===== config.mk =====
export PLATFORM = asap7
export DESIGN_NAME = seg_scan_capture
export DESIGN_NICKNAME = d
export VERILOG_FILES = /design/src/rtl/seg_capture_pkg.sv /design/src/rtl/seg7_decode.sv /design/src/rtl/seg_scan_capture.sv
export SDC_FILE = /design/constraint.sdc
export NUM_CORES = 1
export LEC_CHECK = 0
export BUFFER_PORTS_ARGS = -buffer_cell BUFx2_ASAP7_75t_R
export CAP_MARGIN = 40
export CORE_MARGIN = 1
export CORE_UTILIZATION = 55
export CORNER = BC
export DETAILED_ROUTE_END_ITERATION = 8
export PLACE_DENSITY = 0.76
export SYNTH_ARGS = -nofsm -noshare
export SYNTH_HDL_FRONTEND = slang
export SYNTH_HIERARCHICAL = 1
export SYNTH_MINIMUM_KEEP_SIZE = 0
export SYNTH_SLANG_ARGS = --single-unit

===== constraint.sdc =====
# times in ps, capacitances in fF
create_clock -name clk -period 330 [get_ports clk]
set_input_delay 66 -clock clk [delete_from_list [all_inputs] [get_ports clk]]
set_output_delay 66 -clock clk [all_outputs]
set_load 10 [all_outputs]

===== src/rtl/seg_capture_pkg.sv =====
// Shared constants, types and helpers for the seven-segment scan capture block.
package seg_capture_pkg;

  localparam int unsigned SEG_W      = 7;
  localparam int unsigned AN_W       = 4;
  localparam int unsigned BCD_W      = 4;
  localparam int unsigned NUM_DIGITS = 4;
  localparam int unsigned SLOT_W     = 2;
  localparam int unsigned VALUE_W    = 14;
  localparam int unsigned CNT_W      = 8;

  // Active-low segment codes, bit order {g,f,e,d,c,b,a}
  localparam logic [SEG_W-1:0] SEG_0     = 7'h40;
  localparam logic [SEG_W-1:0] SEG_1     = 7'h79;
  localparam logic [SEG_W-1:0] SEG_2     = 7'h24;
  localparam logic [SEG_W-1:0] SEG_3     = 7'h30;
  localparam logic [SEG_W-1:0] SEG_4     = 7'h19;
  localparam logic [SEG_W-1:0] SEG_5     = 7'h12;
  localparam logic [SEG_W-1:0] SEG_6     = 7'h02;
  localparam logic [SEG_W-1:0] SEG_7     = 7'h78;
  localparam logic [SEG_W-1:0] SEG_8     = 7'h00;
  localparam logic [SEG_W-1:0] SEG_9     = 7'h10;
  localparam logic [SEG_W-1:0] SEG_BLANK = 7'h7F;

  localparam logic [AN_W-1:0] AN_D0 = 4'b1110;
  localparam logic [AN_W-1:0] AN_D1 = 4'b1101;
  localparam logic [AN_W-1:0] AN_D2 = 4'b1011;
  localparam logic [AN_W-1:0] AN_D3 = 4'b0111;

  typedef enum logic [1:0] {
    ST_IDLE,
    ST_SETTLE,
    ST_HELD
  } state_t;

  typedef logic [NUM_DIGITS-1:0][BCD_W-1:0] bcd_digits_t;

  function automatic logic an_legal(input logic [AN_W-1:0] an);
    return (an == AN_D0) || (an == AN_D1) || (an == AN_D2) || (an == AN_D3);
  endfunction

  function automatic logic [SLOT_W-1:0] an_index(input logic [AN_W-1:0] an);
    logic [SLOT_W-1:0] idx;
    case (an)
      AN_D1:   idx = SLOT_W'(1);
      AN_D2:   idx = SLOT_W'(2);
      AN_D3:   idx = SLOT_W'(3);
      default: idx = SLOT_W'(0);
    endcase
    return idx;
  endfunction

  // Four BCD digits to binary; the maximum 9999 fits in VALUE_W bits.
  function automatic logic [VALUE_W-1:0] bcd_value(input bcd_digits_t d);
    return VALUE_W'(d[3]) * VALUE_W'(1000)
         + VALUE_W'(d[2]) * VALUE_W'(100)
         + VALUE_W'(d[1]) * VALUE_W'(10)
         + VALUE_W'(d[0]);
  endfunction

endpackage


===== src/rtl/seg7_decode.sv =====
// Active-low seven-segment pattern to BCD decoder with an invalid flag.
// SEG_CAPTURE_BLANK_EN: when defined, the all-off pattern decodes as 0.
module seg7_decode
  import seg_capture_pkg::*;
(
  input  logic [SEG_W-1:0] seg,
  output logic             invalid_c,
  output logic [BCD_W-1:0] bcd_c
);

  always_comb begin
    invalid_c = 1'b0;
    bcd_c     = '0;
    case (seg)
      SEG_0: bcd_c = BCD_W'(0);
      SEG_1: bcd_c = BCD_W'(1);
      SEG_2: bcd_c = BCD_W'(2);
      SEG_3: bcd_c = BCD_W'(3);
      SEG_4: bcd_c = BCD_W'(4);
      SEG_5: bcd_c = BCD_W'(5);
      SEG_6: bcd_c = BCD_W'(6);
      SEG_7: bcd_c = BCD_W'(7);
      SEG_8: bcd_c = BCD_W'(8);
      SEG_9: bcd_c = BCD_W'(9);
`ifdef SEG_CAPTURE_BLANK_EN
      // Leading-zero blanking shows nothing for a zero digit
      SEG_BLANK: bcd_c = BCD_W'(0);
`endif
      default: invalid_c = 1'b1;
    endcase
  end

endmodule


===== src/rtl/seg_scan_capture.sv =====
// Recovers BCD digits and their binary value from a multiplexed 4-digit
// seven-segment bus. SEG_CAPTURE_BLANK_EN selects blank-as-zero decoding.
module seg_scan_capture
  import seg_capture_pkg::*;
#(
  parameter int unsigned SETTLE = 2
) (
  input  logic                        clk,
  input  logic                        rst,
  input  logic [AN_W-1:0]             an_in,
  input  logic [SEG_W-1:0]            seg_in,
  output logic [NUM_DIGITS*BCD_W-1:0] digits,
  output logic [VALUE_W-1:0]          value,
  output logic                        frame_valid,
  output logic                        frame_err
);

  localparam logic [CNT_W-1:0] SETTLE_CNT = CNT_W'(SETTLE);
  localparam logic [CNT_W-1:0] CNT_ONE    = CNT_W'(1);

  state_t             state, state_n;
  logic [AN_W-1:0]    ref_an, ref_an_n;
  logic [SEG_W-1:0]   ref_seg, ref_seg_n;
  logic [CNT_W-1:0]   count, count_n;
  logic [NUM_DIGITS-1:0] mask, mask_n;
  logic               err, err_n;
  bcd_digits_t        staged, staged_n;
  logic               commit_v, commit_v_n;
  logic               commit_e, commit_e_n;

  logic               an_ok_c;
  logic               start_c;
  logic               capture_c;
  logic [SLOT_W-1:0]  slot_c;
  logic               dec_invalid_c;
  logic [BCD_W-1:0]   dec_bcd_c;

  assign an_ok_c = an_legal(an_in);
  assign slot_c  = an_index(an_in);

  seg7_decode u_decode (
    .seg       (seg_in),
    .invalid_c (dec_invalid_c),
    .bcd_c     (dec_bcd_c)
  );

  // Dwell qualification: one capture per stable run of SETTLE identical samples
  always_comb begin
    state_n   = state;
    ref_an_n  = ref_an;
    ref_seg_n = ref_seg;
    count_n   = count;
    start_c   = 1'b0;
    capture_c = 1'b0;
    unique case (state)
      ST_IDLE: begin
        count_n = '0;
        start_c = an_ok_c;
      end
      ST_SETTLE: begin
        if (!an_ok_c) begin
          state_n = ST_IDLE;
          count_n = '0;
        end else if ((an_in == ref_an) && (seg_in == ref_seg)) begin
          count_n = count + CNT_ONE;
          if (count_n == SETTLE_CNT) begin
            capture_c = 1'b1;
            state_n   = ST_HELD;
          end
        end else begin
          start_c = 1'b1;
        end
      end
      ST_HELD: begin
        if (an_in != ref_an) begin
          if (an_ok_c) begin
            start_c = 1'b1;
          end else begin
            state_n = ST_IDLE;
            count_n = '0;
          end
        end
      end
      default: begin
        state_n = ST_IDLE;
        count_n = '0;
      end
    endcase

    // A new dwell (from idle or an anode change) counts its first sample now
    if (start_c) begin
      ref_an_n  = an_in;
      ref_seg_n = seg_in;
      count_n   = CNT_ONE;
      if (SETTLE_CNT == CNT_ONE) begin
        capture_c = 1'b1;
        state_n   = ST_HELD;
      end else begin
        state_n = ST_SETTLE;
      end
    end
  end

  // Staging: write the slot, and hand a completed frame to the commit stage
  always_comb begin
    staged_n   = staged;
    mask_n     = mask;
    err_n      = err;
    commit_v_n = 1'b0;
    commit_e_n = 1'b0;
    if (capture_c) begin
      staged_n[slot_c] = dec_invalid_c ? '0 : dec_bcd_c;
      mask_n[slot_c]   = 1'b1;
      err_n            = err | dec_invalid_c;
      if (&mask_n) begin
        commit_v_n = ~err_n;
        commit_e_n = err_n;
        mask_n     = '0;
        err_n      = 1'b0;
      end
    end
  end

  always_ff @(posedge clk) begin
    if (rst) begin
      state    <= ST_IDLE;
      ref_an   <= '1;
      ref_seg  <= '1;
      count    <= '0;
      mask     <= '0;
      err      <= 1'b0;
      staged   <= '0;
      commit_v <= 1'b0;
      commit_e <= 1'b0;
    end else begin
      state    <= state_n;
      ref_an   <= ref_an_n;
      ref_seg  <= ref_seg_n;
      count    <= count_n;
      mask     <= mask_n;
      err      <= err_n;
      staged   <= staged_n;
      commit_v <= commit_v_n;
      commit_e <= commit_e_n;
    end
  end

  // Commit stage: staging still holds the finished frame; a capture this
  // same cycle lands in staging only after these outputs sample it.
  always_ff @(posedge clk) begin
    if (rst) begin
      digits      <= '0;
      value       <= '0;
      frame_valid <= 1'b0;
      frame_err   <= 1'b0;
    end else begin
      frame_valid <= commit_v;
      frame_err   <= commit_e;
      if (commit_v) begin
        digits <= staged;
        value  <= bcd_value(staged);
      end
    end
  end

endmodule


==> impl_metrics.py, run 1 <==
metrics = {
    "outcome": {
        "status": "complete, but fails checks",
        "violations": "negative setup slack",
    },
    "yosys": {
        "synth.net_count": 621,
        "synth_top_area_share_pct": 29.6,
        "synth-async-reset-ratio_pct": 0,
        "synth_common_cells": "DFFHQNx1, INVx1, NAND2x1",
        "avgSynthCellArea_um2": 0.123,
        "yosys-top-cells-area": "DFFHQNx1, NAND2x1, OA211x2",
        "synth_seq_area_share_pct": 29.6,
        "synth-seq-cells": 75,
        "synth_top_cell_by_area": "DFFHQNx1",
        "synth-main-ff-cell": "DFFHQNx1",
        "yosys_warnings": 33,
        "synth_cell_types": 40,
        "yosysMostFrequentCell": "DFFHQNx1",
        "syn_inst": 599,
        "netlist_area_um2": 73.8,
    },
    "worst_setup_path": {
        "cp_slowest_cell": "FAx1",
        "cp_cell_sequence": "FAx1 > FAx1 > OR4x1 > OA211x2 > OR4x1 > OA22x2 > AO31x2 > OA211x2 > AO21x1 > AOI211x1",
        "critPathMaxStageDelay_ps": 52,
        "required_ps": 367,
        "cp-start-kind": "flop",
        "worst-path-buf-inv": 0,
        "cp-end-kind": "flop",
        "timing.critical_path.arrival_ps": 384,
        "critPathMaxFanout": 4,
        "critPathTopFamily": "compound AO/OA/AOI/OAI gates",
        "crit_type": "reg2reg",
    },
    "clock_network": {
        "cts_max_path_buffers": 2,
        "numCtsBuffers": 9,
        "insertion_delay_ps": 49,
        "clock_sinks": 75,
        "root_buffer": "BUFx4",
        "cts_htree_levels": 3,
        "cts_tree": "built",
        "clk_pin_slew_ps": 18,
    },
    "flow_run": {
        "maxCapViolCount": 0,
    },
    "grt": {
        "grt-ovfl-total": 0,
        "grt_pass1_vias": 4843,
        "grt_pass1_wl_um": 2110,
        "grt.total_usage_pct": 8.86,
        "grt_max_degree": 41,
    },
    "power_and_ir_drop": {
        "seqPwrFrac_pct": 48.1,
        "p_clk_share_pct": 44.2,
        "p_int_w": 0.000566,
        "p_leak_nw": 60.5,
        "net-switching-power_w": 0.000161,
        "vdd_ir_drop_max_mv": 3.52,
        "p_comb_share_pct": 7.7,
        "fin_total_pwr_w": 0.000727,
        "swShare_pct": 22.2,
        "powerDensity_nw_per_um2": 8900,
    },
    "route": {
        "dr_total_vias": 5027,
        "dr.first_iter.drc_count": 114,
        "vias_per_cell": 6.77,
        "wl_per_cell_um": 1.68,
        "postRouteAntennaNets": 0,
        "drc": 0,
        "wl_um": 1250,
        "dr.pass1.iters": 4,
    },
    "sta": {
        "tightest_slew_ps": 131,
        "max_slew_margin_pct": 59.0,
        "fin_ws_ps": -17.0,
        "whs_ps": 32.4,
        "skew_ps": 3.04,
        "period_minus_slack_ps": 347,
        "fmax_mhz": 2880,
        "rsz0062_at_grt": "true",
        "hold_violations": 0,
        "slew_viol_final": 0,
        "fin_crit_sh_pct": 105,
        "report.final.setup_viol": 5,
    },
    "floorplan": {
        "core_area_um2": 131,
        "die_y_um": 13.6,
        "start_util_pct": 56.3,
        "io_pins": 45,
        "die_w_um": 13.6,
        "rows": 42,
        "die_area_um2": 184,
    },
    "hold_path": {
        "hold_path.class": "reg2reg",
    },
    "placement": {
        "place.gp.congestion": 0.540,
        "place_hpwl_um": 960,
        "port_buffers": 44,
    },
    "final_layout": {
        "diodes": 0,
        "drive_above_1_share_pct": 41.1,
        "synthToLayoutAreaGrowth_pct": 10.6,
        "layout.nets": 676,
    },
}
==> registers in the layout, indices dropped and copies added (netlist names) <==
name and cells:
commit_e 1, commit_v 1, count 8, digits 16, err 1, frame_err 1, frame_valid 1, mask 4
ref_an 4, ref_seg 7, staged 16, state 2, value 13
==> cell families (layout without fill, tap and decap cells) <==
group	count (synthesis)	in the layout	share of synthesized area, %
and+or+nand+nor	209	209	26.5
AOI/OAI and AO/OA	146	146	22.0
buffers and inverters	117	177	10.2
DFF	75	75	29.6
xor gates and xnor gates	38	38	8.30
adders and majority gates	14	14	3.38
==> layout make-up <==
type | count | area (µm²)
Tap cell | 84 | 2.45
Clock buffer | 16 | 2.49
Inverter | 75 | 3.31
Sequential cell | 75 | 21.9
Fill cell | 687 | 49.4
Multi-Input combinational cell | 407 | 44.4
Timing Repair Buffer | 86 | 7.12
==> layout by cell type (no fill, tap or decap), types with 6 or more instances in the layout <==
master and count:
AND2x2 24, AND3x1 19, AND4x1 11, AND5x1 6, AO21x1 42, AOI21x1 14
BUFx2 44, BUFx3 38, BUFx4 9, DFFHQNx1 75, FAx1 9, INVx1 73
NAND2x1 71, NOR2x1 15, OA211x2 46, OA21x2 19, OAI21x1 12, OR2x2 22
OR3x1 15, OR4x1 9, XNOR2x2 14, XOR2x2 22
==> per-layer routing <==
| layer | routed length (µm) | global-route usage, % | part of all wire [%] | vias to the layer above |
|---|---|---|---|---|
| M5 | 28 | 2.34 | 2.2 | 0 |
| M1 | - | - | - | 2105 |
| M7 | 0 | 0 | 0 | - |
| M6 | 0 | 0 | 0 | 0 |
| M3 | 664 | 19.2 | 53 | 166 |
| M2 | 475 | 18.3 | 38 | 2724 |
| M4 | 77 | 2.99 | 6.2 | 32 |
==> power groups by stage <==
| stage | Combinational, W | Sequential, W | Clock (W) |
|---|---|---|---|
| after global placement | 0.0000553 | 0.000363 | 0 |
| after floorplan | 0.0000482 | 0.000362 | 0 |
| after detailed placement | 0.0000564 | 0.000363 | 0 |
| after CTS | 0.0000565 | 0.000350 | 0.000324 |
| after global routing | 0.0000591 | 0.000349 | 0.000334 |
| final | 0.0000563 | 0.000350 | 0.000321 |
==> path summary, 6_finish.rpt <==
path                     startpoint                      to  slack (ps)  cells past startpoint
min             commit_e$_SDFF_PP0_    frame_err$_SDFF_PP0_          32                      1
max          staged[3]$_SDFFE_PP0P_  value[12]$_SDFFE_PP0P_         -17                     10
max reg2reg  staged[3]$_SDFFE_PP0P_  value[12]$_SDFFE_PP0P_         -17                     10
min reg2reg     commit_e$_SDFF_PP0_    frame_err$_SDFF_PP0_          32                      1
==> timing repair <==
item | CTS | global route
setup buffers | 2 | 1
hold buffers | 0 | 0
gates resized for setup | 1 | 0
hold endpoints to repair | 0 | 0
pin swaps | 8 | 4
cloned | 0 | 0
setup endpoints to repair | 6 | 6
==> stage by stage <==
step / area (µm²) / TNS, ps / instances / util, % / setup WS, ps
2_1_floorplan: 73.8 / -52.6 / 599 / - / -13.1
3_3_place_gp: 78.9 / -35.2 / 724 / 60.2 / -9.23
3_5_place_dp: 78.9 / -68.9 / 724 / 60.2 / -15.5
4_1_cts: 81.6 / -68.7 / 742 / 62.2 / -17.1
5_1_grt: 81.7 / -130 / 743 / 62.3 / -26.9
6_report: 81.7 / -67.0 / 743 / 62.3 / -17.0
Power figures use the tool's default switching activity.
==> run 2, diff against run 1 <==
Settings changed: CORE_ASPECT_RATIO set to 1.1, CORE_MARGIN 1 to 1.2, SLEW_MARGIN set to 10.
==> run 2 against run 1 <==
Net effect: via count rose by 0.80%; the flow still finishes with violations (negative setup slack); clock skew fell by 0.079 ps; highest routed layer unchanged; combinational power fell by 0.7%.
==> impl_metrics.py, run 2 (synthesis gave the netlist of run 1 again) <==
metrics = {
    "power_and_ir_drop": {
        "seqPwrFrac_pct": 51.3,
        "p_leak_nw": 60.2,
        "p_int_w": 0.000521,
        "p_clk_share_pct": 40.5,
        "fin_total_pwr_w": 0.000681,
        "swShare_pct": 23.5,
        "powerDensity_nw_per_um2": 8380,
        "vdd_ir_drop_max_mv": 5.62,
        "p_comb_share_pct": 8.2,
        "net-switching-power_w": 0.000160,
    },
    "sta": {
        "tightest_slew_ps": 133,
        "max_slew_margin_pct": 58.6,
        "fin_crit_sh_pct": 105,
        "rsz0062_at_grt": "true",
        "slew_viol_final": 0,
        "fin_ws_ps": -14.9,
        "hold_violations": 0,
        "report.final.setup_viol": 5,
        "tns_ps": -41.2,
        "fmax_mhz": 2900,
        "period_minus_slack_ps": 345,
        "skew_ps": 2.96,
    },
    "worst_setup_path": {
        "timing.critical_path.arrival_ps": 382,
        "crit_type": "reg2reg",
        "critPathMaxFanout": 4,
        "cp-startpoint": "staged[9]$_SDFFE_PP0P_",
        "cp-start-kind": "flop",
        "r2r_start": "staged[9]$_SDFFE_PP0P_",
        "cp-end-kind": "flop",
        "required_ps": 367,
    },
    "clock_network": {
        "clk_pin_slew_ps": 18,
        "clock_sinks": 75,
        "holdBufCountCts": 0,
        "insertion_delay_ps": 48,
        "cts_tree": "built",
        "cts_max_path_buffers": 2,
        "numCtsBuffers": 9,
        "cts_htree_levels": 3,
        "root_buffer": "BUFx4",
    },
    "grt": {
        "grt_max_degree": 41,
        "grt_pass1_vias": 4742,
        "grt_pass1_wl_um": 2100,
        "grt.total_usage_pct": 8.02,
        "grt-ovfl-total": 0,
    },
    "final_layout": {
        "drive_above_1_share_pct": 40.9,
        "layout_common_cells": "DFFHQNx1, INVx1, NAND2x1, OA211x2, BUFx2",
        "final_cell_area_um2": 81.3,
        "layout.nets": 676,
        "top_regs": "digits x16, staged x16, value x13",
        "synthToLayoutAreaGrowth_pct": 10.2,
        "diodes": 0,
        "layout_commonest_cell": "DFFHQNx1",
    },
    "route": {
        "wl_per_cell_um": 1.66,
        "dr_total_vias": 5067,
        "drc": 0,
        "dr.pass1.iters": 4,
        "vias_per_cell": 6.80,
        "wl_um": 1240,
        "dr.first_iter.drc_count": 147,
        "postRouteAntennaNets": 0,
    },
    "floorplan": {
        "core_area_um2": 130,
        "die_w_um": 13.4,
        "die_area_um2": 196,
        "rows": 44,
        "die_y_um": 14.5,
        "io_pins": 45,
        "start_util_pct": 56.7,
    },
    "placement": {
        "preCtsSetupSlack_ps": -12.1,
        "port_buffers": 44,
        "placed_area_um2": 78.8,
        "place.gp.congestion": 0.531,
        "place_hpwl_um": 935,
    },
    "outcome": {
        "status": "complete, but fails checks",
        "violations": "negative setup slack",
    },
    "hold_path": {
        "hold_path.class": "reg2reg",
        "hold_start": "commit_e$_SDFF_PP0_",
    },
    "flow_run": {
        "maxCapViolCount": 0,
    },
}
-- run 2: cell count changes in the layout (fill, tap and decap cells not counted), sizes merged --
cell  delta
INV      +2
BUF      -4
-- run 2: cell type report --
type / instances / area [µm²]
sequential: 75 / 21.9
fill: 693 / 48.9
multi-input combinational: 407 / 44.4
inverter: 75 / 3.31
tap: 88 / 2.57
clock inverter: 2 / 0.175
clock buffer: 12 / 1.82
timing repair buffer: 86 / 7.17
-- run 2: repair_timing --
item | 4_1_cts | 5_1_grt
gates cloned | 0 | 0
endpoints found under the setup margin | 5 | 6
resized for setup | 1 | 0
pin swaps | 10 | 7
setup buffers | 3 | 2
-- run 2: worst max-delay path, cell delays in order, from the launching register on --
cell and delay [ps]:
DFFHQNx1 48, FAx1 50, FAx1 49, OR4x1 38
OA211x2 31, OR4x1 26, OA22x2 21, AO31x2 15
OA211x2 26, AO21x1 18, AOI211x1 10
-- run 2: path summary, 6_finish.rpt --
kind | cells after the start | slack (ps) | end
max reg2reg | 10 | -15 | value[12]$_SDFFE_PP0P_
max | 10 | -15 | value[12]$_SDFFE_PP0P_
min | 1 | 31 | frame_err$_SDFF_PP0_
min reg2reg | 1 | 31 | frame_err$_SDFF_PP0_
-- run 2: power by group through the flow --
stage	Sequential, W	Combinational, W	Clock, W
floorplan	0.000362	0.0000482	0
global placement	0.000363	0.0000551	0
detailed placement	0.000363	0.0000559	0
CTS	0.000350	0.0000560	0.000279
global route	0.000350	0.0000588	0.000289
finish	0.000350	0.0000559	0.000276
-- run 2: routing by layer --
layer	wire length, µm	vias to the layer above	track usage, %	part of all wire, %
M7	0	-	0	0
M6	0	0	0	0
M5	29	0	2.68	2.3
M4	85	33	2.30	6.9
M3	651	184	17.0	53
M2	472	2748	16.7	38
M1	-	2102	-	-
-- run 2: stage by stage --
step | utilization, % | instances | hold WS [ps]
global route | 62.5 | 745 | 34.9
CTS | 62.3 | 743 | 31.5
global placement | 60.5 | 726 | 33.5
detailed placement | 60.5 | 726 | 33.4
finish | 62.5 | 745 | 30.9
floorplan | - | 599 | 32.8
==> run 3, diff against run 2 <==
Settings changed: CORE_MARGIN 1.2 to unset, CORE_UTILIZATION 55 to 35, PLACE_DENSITY 0.76 to 0.52, SYNTH_HIERARCHICAL 1 to unset, SYNTH_MINIMUM_KEEP_SIZE 0 to unset.
==> run 3 against run 2 <==
Net effect: the run still ends with negative setup slack unresolved; critical path depth rose by 3; sequential power hardly changed; worst hold slack improved by 2.7 ps; wire length rose by 12%; setup slack worse by 35 ps; sequential share of layout area fell by 0.90 points; total power fell by 7.6%; combinational power rose by 5.5%; first-iteration DRC count is 17% lower; synthesized cell count up 0.17%; die area grew 39%; clock power shrank 20%.
==> impl_metrics.py, run 3 <==
metrics = {
    "sta": {
        "fin_crit_sh_pct": 115,
        "slew_viol_final": 0,
        "report.final.setup_viol": 6,
        "max_slew_margin_pct": 55.9,
        "fin_ws_ps": -50.0,
        "period_minus_slack_ps": 380,
        "rsz0062_at_grt": "true",
        "tightest_slew_ps": 141,
        "skew_ps": 3.36,
        "whs_ps": 33.6,
        "hold_violations": 0,
        "fmax_mhz": 2630,
    },
    "flow_run": {
        "maxCapViolCount": 0,
    },
    "grt": {
        "grt.total_usage_pct": 6.38,
        "grt-ovfl-total": 0,
        "grt_pass1_vias": 4865,
        "grt_max_degree": 41,
        "grt_pass1_wl_um": 2280,
    },
    "outcome": {
        "violations": "negative setup slack",
        "status": "complete, but fails checks",
    },
    "power_and_ir_drop": {
        "p_leak_nw": 63.2,
        "vdd_ir_drop_max_mv": 2.58,
        "powerDensity_nw_per_um2": 7470,
        "fin_total_pwr_w": 0.000629,
    },
    "hold_path": {
        "hold_end": "frame_err$_SDFF_PP0_",
        "holdPathStages": 1,
        "hold_start": "commit_e$_SDFF_PP0_",
        "hold_path.class": "reg2reg",
    },
    "clock_network": {
        "holdBufCountCts": 0,
        "cts_tree": "built",
        "root_buffer": "BUFx4",
        "clock_sinks": 75,
        "numCtsBuffers": 9,
        "clk_pin_slew_ps": 20,
        "cts_htree_levels": 3,
        "cts_max_path_buffers": 2,
        "insertion_delay_ps": 49,
    },
    "placement": {
        "port_buffers": 44,
        "place_hpwl_um": 1120,
        "place.gp.congestion": 0.518,
    },
    "worst_setup_path": {
        "r2r_start": "staged[5]$_SDFFE_PP0P_",
        "critPathMaxFanout": 4,
        "crit_type": "reg2reg",
        "r2r_slack_ps": -50,
        "required_ps": 371,
        "cp-start-kind": "flop",
        "cp-end-kind": "flop",
        "timing.critical_path.arrival_ps": 421,
        "r2r-end": "value[13]$_SDFFE_PP0P_",
        "reg2regPathDepth": 13,
    },
    "floorplan": {
        "die_y_um": 17.2,
        "die_w_um": 15.8,
        "io_pins": 45,
        "core_area_um2": 204,
        "die_area_um2": 271,
        "rows": 55,
        "start_util_pct": 35.8,
    },
    "yosys": {
        "yosys-top-cells-area": "DFFHQNx1, OA211x2, NAND2x1",
        "yosys_warnings": 1,
        "synth.net_count": 623,
        "synth_seq_area_share_pct": 29.8,
        "synth-seq-cells": 75,
        "synth-main-ff-cell": "DFFHQNx1",
        "synth-async-reset-ratio_pct": 0,
        "synth_common_cells": "INVx1, DFFHQNx1, NAND2x1",
        "syn_inst": 600,
        "synth_cell_types": 47,
        "synth_top_area_share_pct": 29.8,
        "netlist_area_um2": 73.3,
        "synth_top_cell_by_area": "DFFHQNx1",
        "avgSynthCellArea_um2": 0.122,
        "yosysMostFrequentCell": "INVx1",
    },
    "route": {
        "wl_um": 1390,
        "dr.pass1.iters": 3,
        "vias_per_cell": 6.43,
        "postRouteAntennaNets": 0,
        "dr_total_vias": 5151,
        "dr.first_iter.drc_count": 122,
        "drc": 0,
        "wl_per_cell_um": 1.73,
    },
    "final_layout": {
        "layout_common_cells": "INVx1, DFFHQNx1, BUFx3, NAND2x1, AO21x1",
        "fin_util_pct": 41.2,
        "layout_commonest_cell": "INVx1",
        "diodes": 0,
        "top_regs": "digits x16, staged x16, value x13",
        "synthToLayoutAreaGrowth_pct": 14.9,
        "drive_above_1_share_pct": 43.7,
        "layout.nets": 709,
    },
}
-- run 3: cell count changes in the layout (fill, tap and decap cells not counted), moves of 5 or more --
cell / before / now
AO21x1: 42 / 50
OA21x2: 19 / 30
NOR2x1: 15 / 21
XNOR2x2: 14 / 23
INVx1: 73 / 84
BUFx3: 37 / 67
OA211x2: 46 / 41
XOR2x2: 22 / 12
NAND2x1: 71 / 54
AO32x1: 0 / 5
-- run 3: worst max path at each step --
stage                                 from                endpoint  slack (ps)  cells after the start
floorplan           staged[7]$_SDFFE_PP0P_  value[12]$_SDFFE_PP0P_         -66                     16
global placement    staged[9]$_SDFFE_PP0P_  value[12]$_SDFFE_PP0P_         -49                     15
detailed placement  staged[5]$_SDFFE_PP0P_  value[12]$_SDFFE_PP0P_         -55                     15
CTS                 staged[3]$_SDFFE_PP0P_  value[12]$_SDFFE_PP0P_         -52                     15
global route        staged[5]$_SDFFE_PP0P_  value[12]$_SDFFE_PP0P_         -62                     15
finish              staged[5]$_SDFFE_PP0P_  value[13]$_SDFFE_PP0P_         -50                     13
-- run 3: cells by family after synthesis --
group,after synthesis,share of synthesized area [%]
compound gates,159,24.0
xor+xnor,37,8.14
fa+ha+maj,13,3.32
buf+inv,126,10.1
flops,75,29.8
simple gates,190,24.6
-- run 3: cell type report --
class | count | area (µm²)
Clock inverter | 5 | 0.642
Clock buffer | 11 | 1.11
Tap cell | 110 | 3.21
Fill cell | 1073 | 120
Multi-Input combinational cell | 399 | 44.1
Sequential cell | 75 | 21.9
Inverter | 88 | 3.95
Timing Repair Buffer | 113 | 9.36
-- run 3: timing repair --
item                                    CTS  global route
endpoints found under the setup margin    6             7
pin swaps                                10             9
setup buffers                             2             2
resized for setup                         1             0
-- run 3: worst max-delay path, stage by stage, from the launching register on --
cell and delay, ps:
DFFHQNx1 46, BUFx3 18, AOI211x1 16, AO21x1 23
FAx1 50, XOR2x2 28, AO211x2 17, AO21x1 20
OA211x2 31, OR4x1 26, OA211x2 29, OA221x2 27
NAND3x1 9, AND4x2 28
-- run 3: through the flow --
step	TNS (ps)	area, µm²	setup WS [ps]	instances
floorplan	-264	73.5	-66.0	600
global placement	-228	82.1	-49.4	781
detailed placement	-249	82.1	-54.8	781
CTS	-244	84.1	-52.5	799
global route	-308	84.2	-61.6	801
finish	-232	84.2	-50.0	801
-- run 3: layer usage --
layer | global-route usage, % | up-vias | routed length (µm)
M3 | 13.2 | 170 | 718
M6 | 0 | 0 | 0
M2 | 14.3 | 2793 | 565
M7 | 0 | - | 0
M1 | - | 2162 | -
M4 | 1.76 | 26 | 76
M5 | 1.73 | 0 | 26
-- run 3: power by group --
group          switching (W)  internal [W]   total, W  leakage [nW]
combinational      0.0000299     0.0000290  0.0000590          50.0
clock               0.000136     0.0000864   0.000222          1.14
sequential        0.00000309      0.000345   0.000348          12.0
total               0.000169      0.000461   0.000629          63.2
